**config.mk**
```make
export PLATFORM = ihp-sg13g2
export DESIGN_NAME = updn_cntr
export DESIGN_NICKNAME = d
export VERILOG_FILES = /design/src/rtl/updn_cntr.sv
export SDC_FILE = /design/constraint.sdc
export NUM_CORES = 1
export LEC_CHECK = 0
export ABC_CLOCK_PERIOD_IN_PS = 2900
export BUFFER_PORTS_ARGS = -buffer_cell sg13g2_buf_2
export CORE_MARGIN = 22
export CORE_UTILIZATION = 30
export DETAILED_ROUTE_END_ITERATION = 8
export PLACE_DENSITY = 0.55
export REMOVE_ABC_BUFFERS = 1
export SLEW_MARGIN = 20
export SYNTH_ARGS = -nofsm -noshare
export SYNTH_HDL_FRONTEND = slang
export SYNTH_SLANG_ARGS = --single-unit
```
**constraint.sdc**
```tcl
create_clock -name clk -period 2.9 [get_ports clk]
set_input_delay 0.435 -clock clk [delete_from_list [all_inputs] [get_ports clk]]
set_output_delay 0.435 -clock clk [all_outputs]
set_load 0.01 [all_outputs]
```
**src/rtl/updn_cntr.sv**
```systemverilog
// rtl/updn_cntr.sv - prescaled up/down counter with runtime modulus, wrap/saturate modes, tc pulse and sticky ovf
module updn_cntr #(
    parameter int COUNT_WIDTH = 8,
    parameter int PRE_WIDTH   = 4
) (
    input  logic                   clk,
    input  logic                   rst_n,
    input  logic                   en,
    input  logic                   up_dn,
    input  logic                   sat_mode,
    input  logic                   clr,
    input  logic                   load,
    input  logic [COUNT_WIDTH-1:0] load_val,
    input  logic [COUNT_WIDTH-1:0] max_val,
    input  logic [PRE_WIDTH-1:0]   prescale,
    input  logic                   ovf_clr,
    output logic [COUNT_WIDTH-1:0] count,
    output logic                   tc,
    output logic                   ovf
);

    logic [PRE_WIDTH-1:0]   pre_cnt;
    logic [PRE_WIDTH-1:0]   pre_next;
    logic [COUNT_WIDTH-1:0] count_next;
    logic [COUNT_WIDTH-1:0] load_clip;
    logic                   tick;
    logic                   boundary;

    // Equality (not >=) so a prescale lowered below pre_cnt lets pre_cnt run round its full width.
    assign tick      = en && (pre_cnt == prescale);
    assign load_clip = (load_val > max_val) ? max_val : load_val;

    always_comb begin
        pre_next   = pre_cnt;
        count_next = count;
        boundary   = 1'b0;
        if (clr) begin
            pre_next   = '0;
            count_next = '0;
        end else if (load) begin
            pre_next   = '0;
            count_next = load_clip;
        end else begin
            if (en) begin
                pre_next = tick ? '0 : pre_cnt + 1'b1;
            end
            if (tick) begin
                if (up_dn) begin
                    if (count < max_val) begin
                        count_next = count + 1'b1;
                    end else begin
                        boundary   = 1'b1;
                        count_next = sat_mode ? max_val : '0;
                    end
                end else begin
                    if (count == '0) begin
                        boundary   = 1'b1;
                        count_next = sat_mode ? '0 : max_val;
                    end else if (count > max_val) begin
                        // Bound was lowered under us: snap to it quietly.
                        count_next = max_val;
                    end else begin
                        count_next = count - 1'b1;
                    end
                end
            end
        end
    end

    always_ff @(posedge clk or negedge rst_n) begin
        if (!rst_n) begin
            pre_cnt <= '0;
            count   <= '0;
            tc      <= 1'b0;
            ovf     <= 1'b0;
        end else begin
            pre_cnt <= pre_next;
            count   <= count_next;
            tc      <= boundary;
            if (boundary) begin
                ovf <= 1'b1;
            end else if (ovf_clr) begin
                ovf <= 1'b0;
            end
        end
    end

endmodule

```
==> results.toml <==
[yosys]
synth_ff_type = "dfrbpq_1"
synth_warnings = 1
syn_area_um2 = 3420
syn-instance-count = 253
ys_ff_latch = 14
ys_types = 37
syn_avg_cell_area_um2 = 13.5
seq_area_frac_synth_pct = 20.1

[power]
p_leak_nw = 490
irDropWorstVdd_v = 0.00189
p_per_area_nw_per_um2 = 156

[worst_hold_path]
hold_path.class = "reg -> reg"
min-delay-start = "ovf"
whs_path_depth = 2
holdPathEnd = "ovf"

[detailed_routing]
drtIter0Drc = 71
vias = 1920
ant_nets = 0
post-route-drc-count = 0
route.metal3.wl_um = 3730
wl_metal4_um = 254
wl_per_cell_um = 27.9
first_pass_iters = 4
metal2Wirelength_um = 4130
wl_um = 8110
vias_per_cell = 6.60

[cells_and_area]
drive_gt1_share_pct = 18.6
final_util_pct = 31.7
n_antenna_cell = 0
nets = 321
syn_to_final_growth_pct = 4.56

[sta]
max_freq_mhz = 539
slew_headroom_pct = 77.0
rsz0062_at_grt = "no"
finalCritPeriodShare_pct = 63.9
setup_tns_ns = 0
period_minus_slack_ns = 1.85
fin_worst_skew_ns = 0.00721
maxSlewViolCount = 0
worst_pin_slew_ns = 0.575
final-setup-viol-count = 0
finalHoldViolCount = 0
drv_fanout = 0

[global_route]
grt_pass1_vias = 1935
gr-total-overflow = 0
grt_max_degree = 9
antenna_found_initial = 0
grt_util_all_layers_pct = 4.87
grt_pass1_wl_um = 12400

[clock_tree]
post-cts-setup-buffers = 0
max-clock-path-buffers = 2
post_cts_resize_count = 0
clk_latency_ns = 0.18
clk_pin_slew_ns = 0.05
cts_hold_buf = 0
htreeDepth = 1
numCtsBuffers = 3
clkSinkCount = 14
cts_tree = "built"
clockRootBuffer = "buf_4"

[floorplan]
die_h_um = 151
rows = 28
ios = 38
start_util_pct = 30.3
die_w_um = 151
tap-cell-count = 0
die_area_um2 = 22700
coreArea_um2 = 11300

[status]
status = "finished, final reports clean"

[critical_path]
arrival_ns = 1.90
worstSetupPathType = "in -> reg"
r2r-start = "count[5]"
cp-start-kind = "input pin"
path_max_fanout = 8
crit_required_ns = 2.95
reg2regPathDepth = 10
crit_start = "max_val[7]"
worst_setup_path_end_kind = "flip-flop"
r2r_setup_slack_ns = 1.08
r2r_end = "count[1]"

[placed_design]
hpwl_um = 6620
port_buffers = 37
gp_congestion = 0.506

[flow_run]
cap_violations = 0
logic make-up (layout without fill, tap and decap cells):
kind of cell	Yosys count	in the layout	share of synthesized area [%]
simple gates	122	122	33.2
mux	12	12	6.53
buf+inv	27	65	11.4
compound gates	49	49	16.4
flops	14	14	20.1
xor+xnor	29	29	12.3
synthesized netlist by cell type, types with 2 or more instances:
cell type   n  area (um^2)
buf_16      2         90.7
a21o_1      6         76.2
or4_1       2         29.0
nor4_1      4         43.5
nor2b_1    11         99.8
mux2_2      3         59.9
buf_4       4         58.1
nand3b_1    4         50.8
buf_2       3         27.2
dfrbpq_1   14          686
a21oi_1     4         36.3
nor4_2      3         65.3
nand2b_1   17          154
nor2_1     20          145
xor2_1     13          189
nand3_1     8         72.6
and2_1      7         63.5
a22oi_1     5         54.2
inv_1      10         54.4
nand2_1    23          167
nand4_1     6         65.3
a221oi_1   15          218
buf_8       6          142
nor2b_2     2         25.4
nor3_1      9         81.6
o21ai_1    18          163
mux2_1      9          163
xnor2_1    16          232
layer usage:
metal | track usage (%) | part of all wire (%)
Metal5 | 0 | 0
Metal4 | 0.251 | 3.1
Metal3 | 8.08 | 46
Metal2 | 11.6 | 51
worst max path at each step:
stage                     depth (start not counted)  slack [ns]  endpoint
after floorplan                                   8        1.27  count[6]
after global placement                            9        0.91  count[3]
after detailed placement                          9        0.86  count[1]
after CTS                                         9        1.07  count[1]
after global routing                             10        0.95  count[1]
final                                             9        1.05  count[1]
power breakdown:
part / internal (W) / switching (W)
clock network: 0.0000384 / 0.0000449
logic: 0.0000875 / 0.000107
registers: 0.000271 / 0.00000893
through the flow:
stage | worst slack [ns] | area (um^2) | total power, W | hold WS [ns] | cells
after CTS | 1.07 | 3570 | 0.000559 | 0.299 | 291
after global routing | 0.946 | 3570 | 0.000585 | 0.317 | 291
after floorplan | 1.27 | 3100 | 0.000406 | 0.292 | 238
after detailed placement | 0.862 | 3530 | 0.000476 | 0.283 | 288
after global placement | 0.912 | 3530 | 0.000476 | 0.286 | 288
final | 1.05 | 3570 | 0.000558 | 0.294 | 291
state kept, by name, indices dropped and copies added, names as in the netlist:
name,flops
pre_cnt,4
ovf,1
count,8
tc,1
placed cells by master (no fill, tap or decap), types with 8 or more instances in the layout:
cell and instances:
buf_2 37, nand2_1 23, nor2_1 20, o21ai_1 18, nand2b_1 17, xnor2_1 16, a221oi_1 15, dfrbpq_1 14
xor2_1 13, buf_1 13, nor2b_1 11, inv_1 10, nor3_1 9, mux2_1 9, nand3_1 8
area by class of cell:
type                       count  area, um^2
clock buffer                   3        43.5
fill                         789        7700
inverter                      12        72.6
multi-input combinational    212        2340
sequential                    14         686
timing repair buffer          50         430
worst max-delay path: stages:
cell and delay, ns:
buf_2 0.12, xnor2_1 0.11, nand4_1 0.28, a21o_2 0.25
nand2_2 0.08, buf_1 0.20, mux2_2 0.22, a21o_1 0.12
o21ai_1 0.08
No activity file was read; power rests on OpenSTA's default activity.
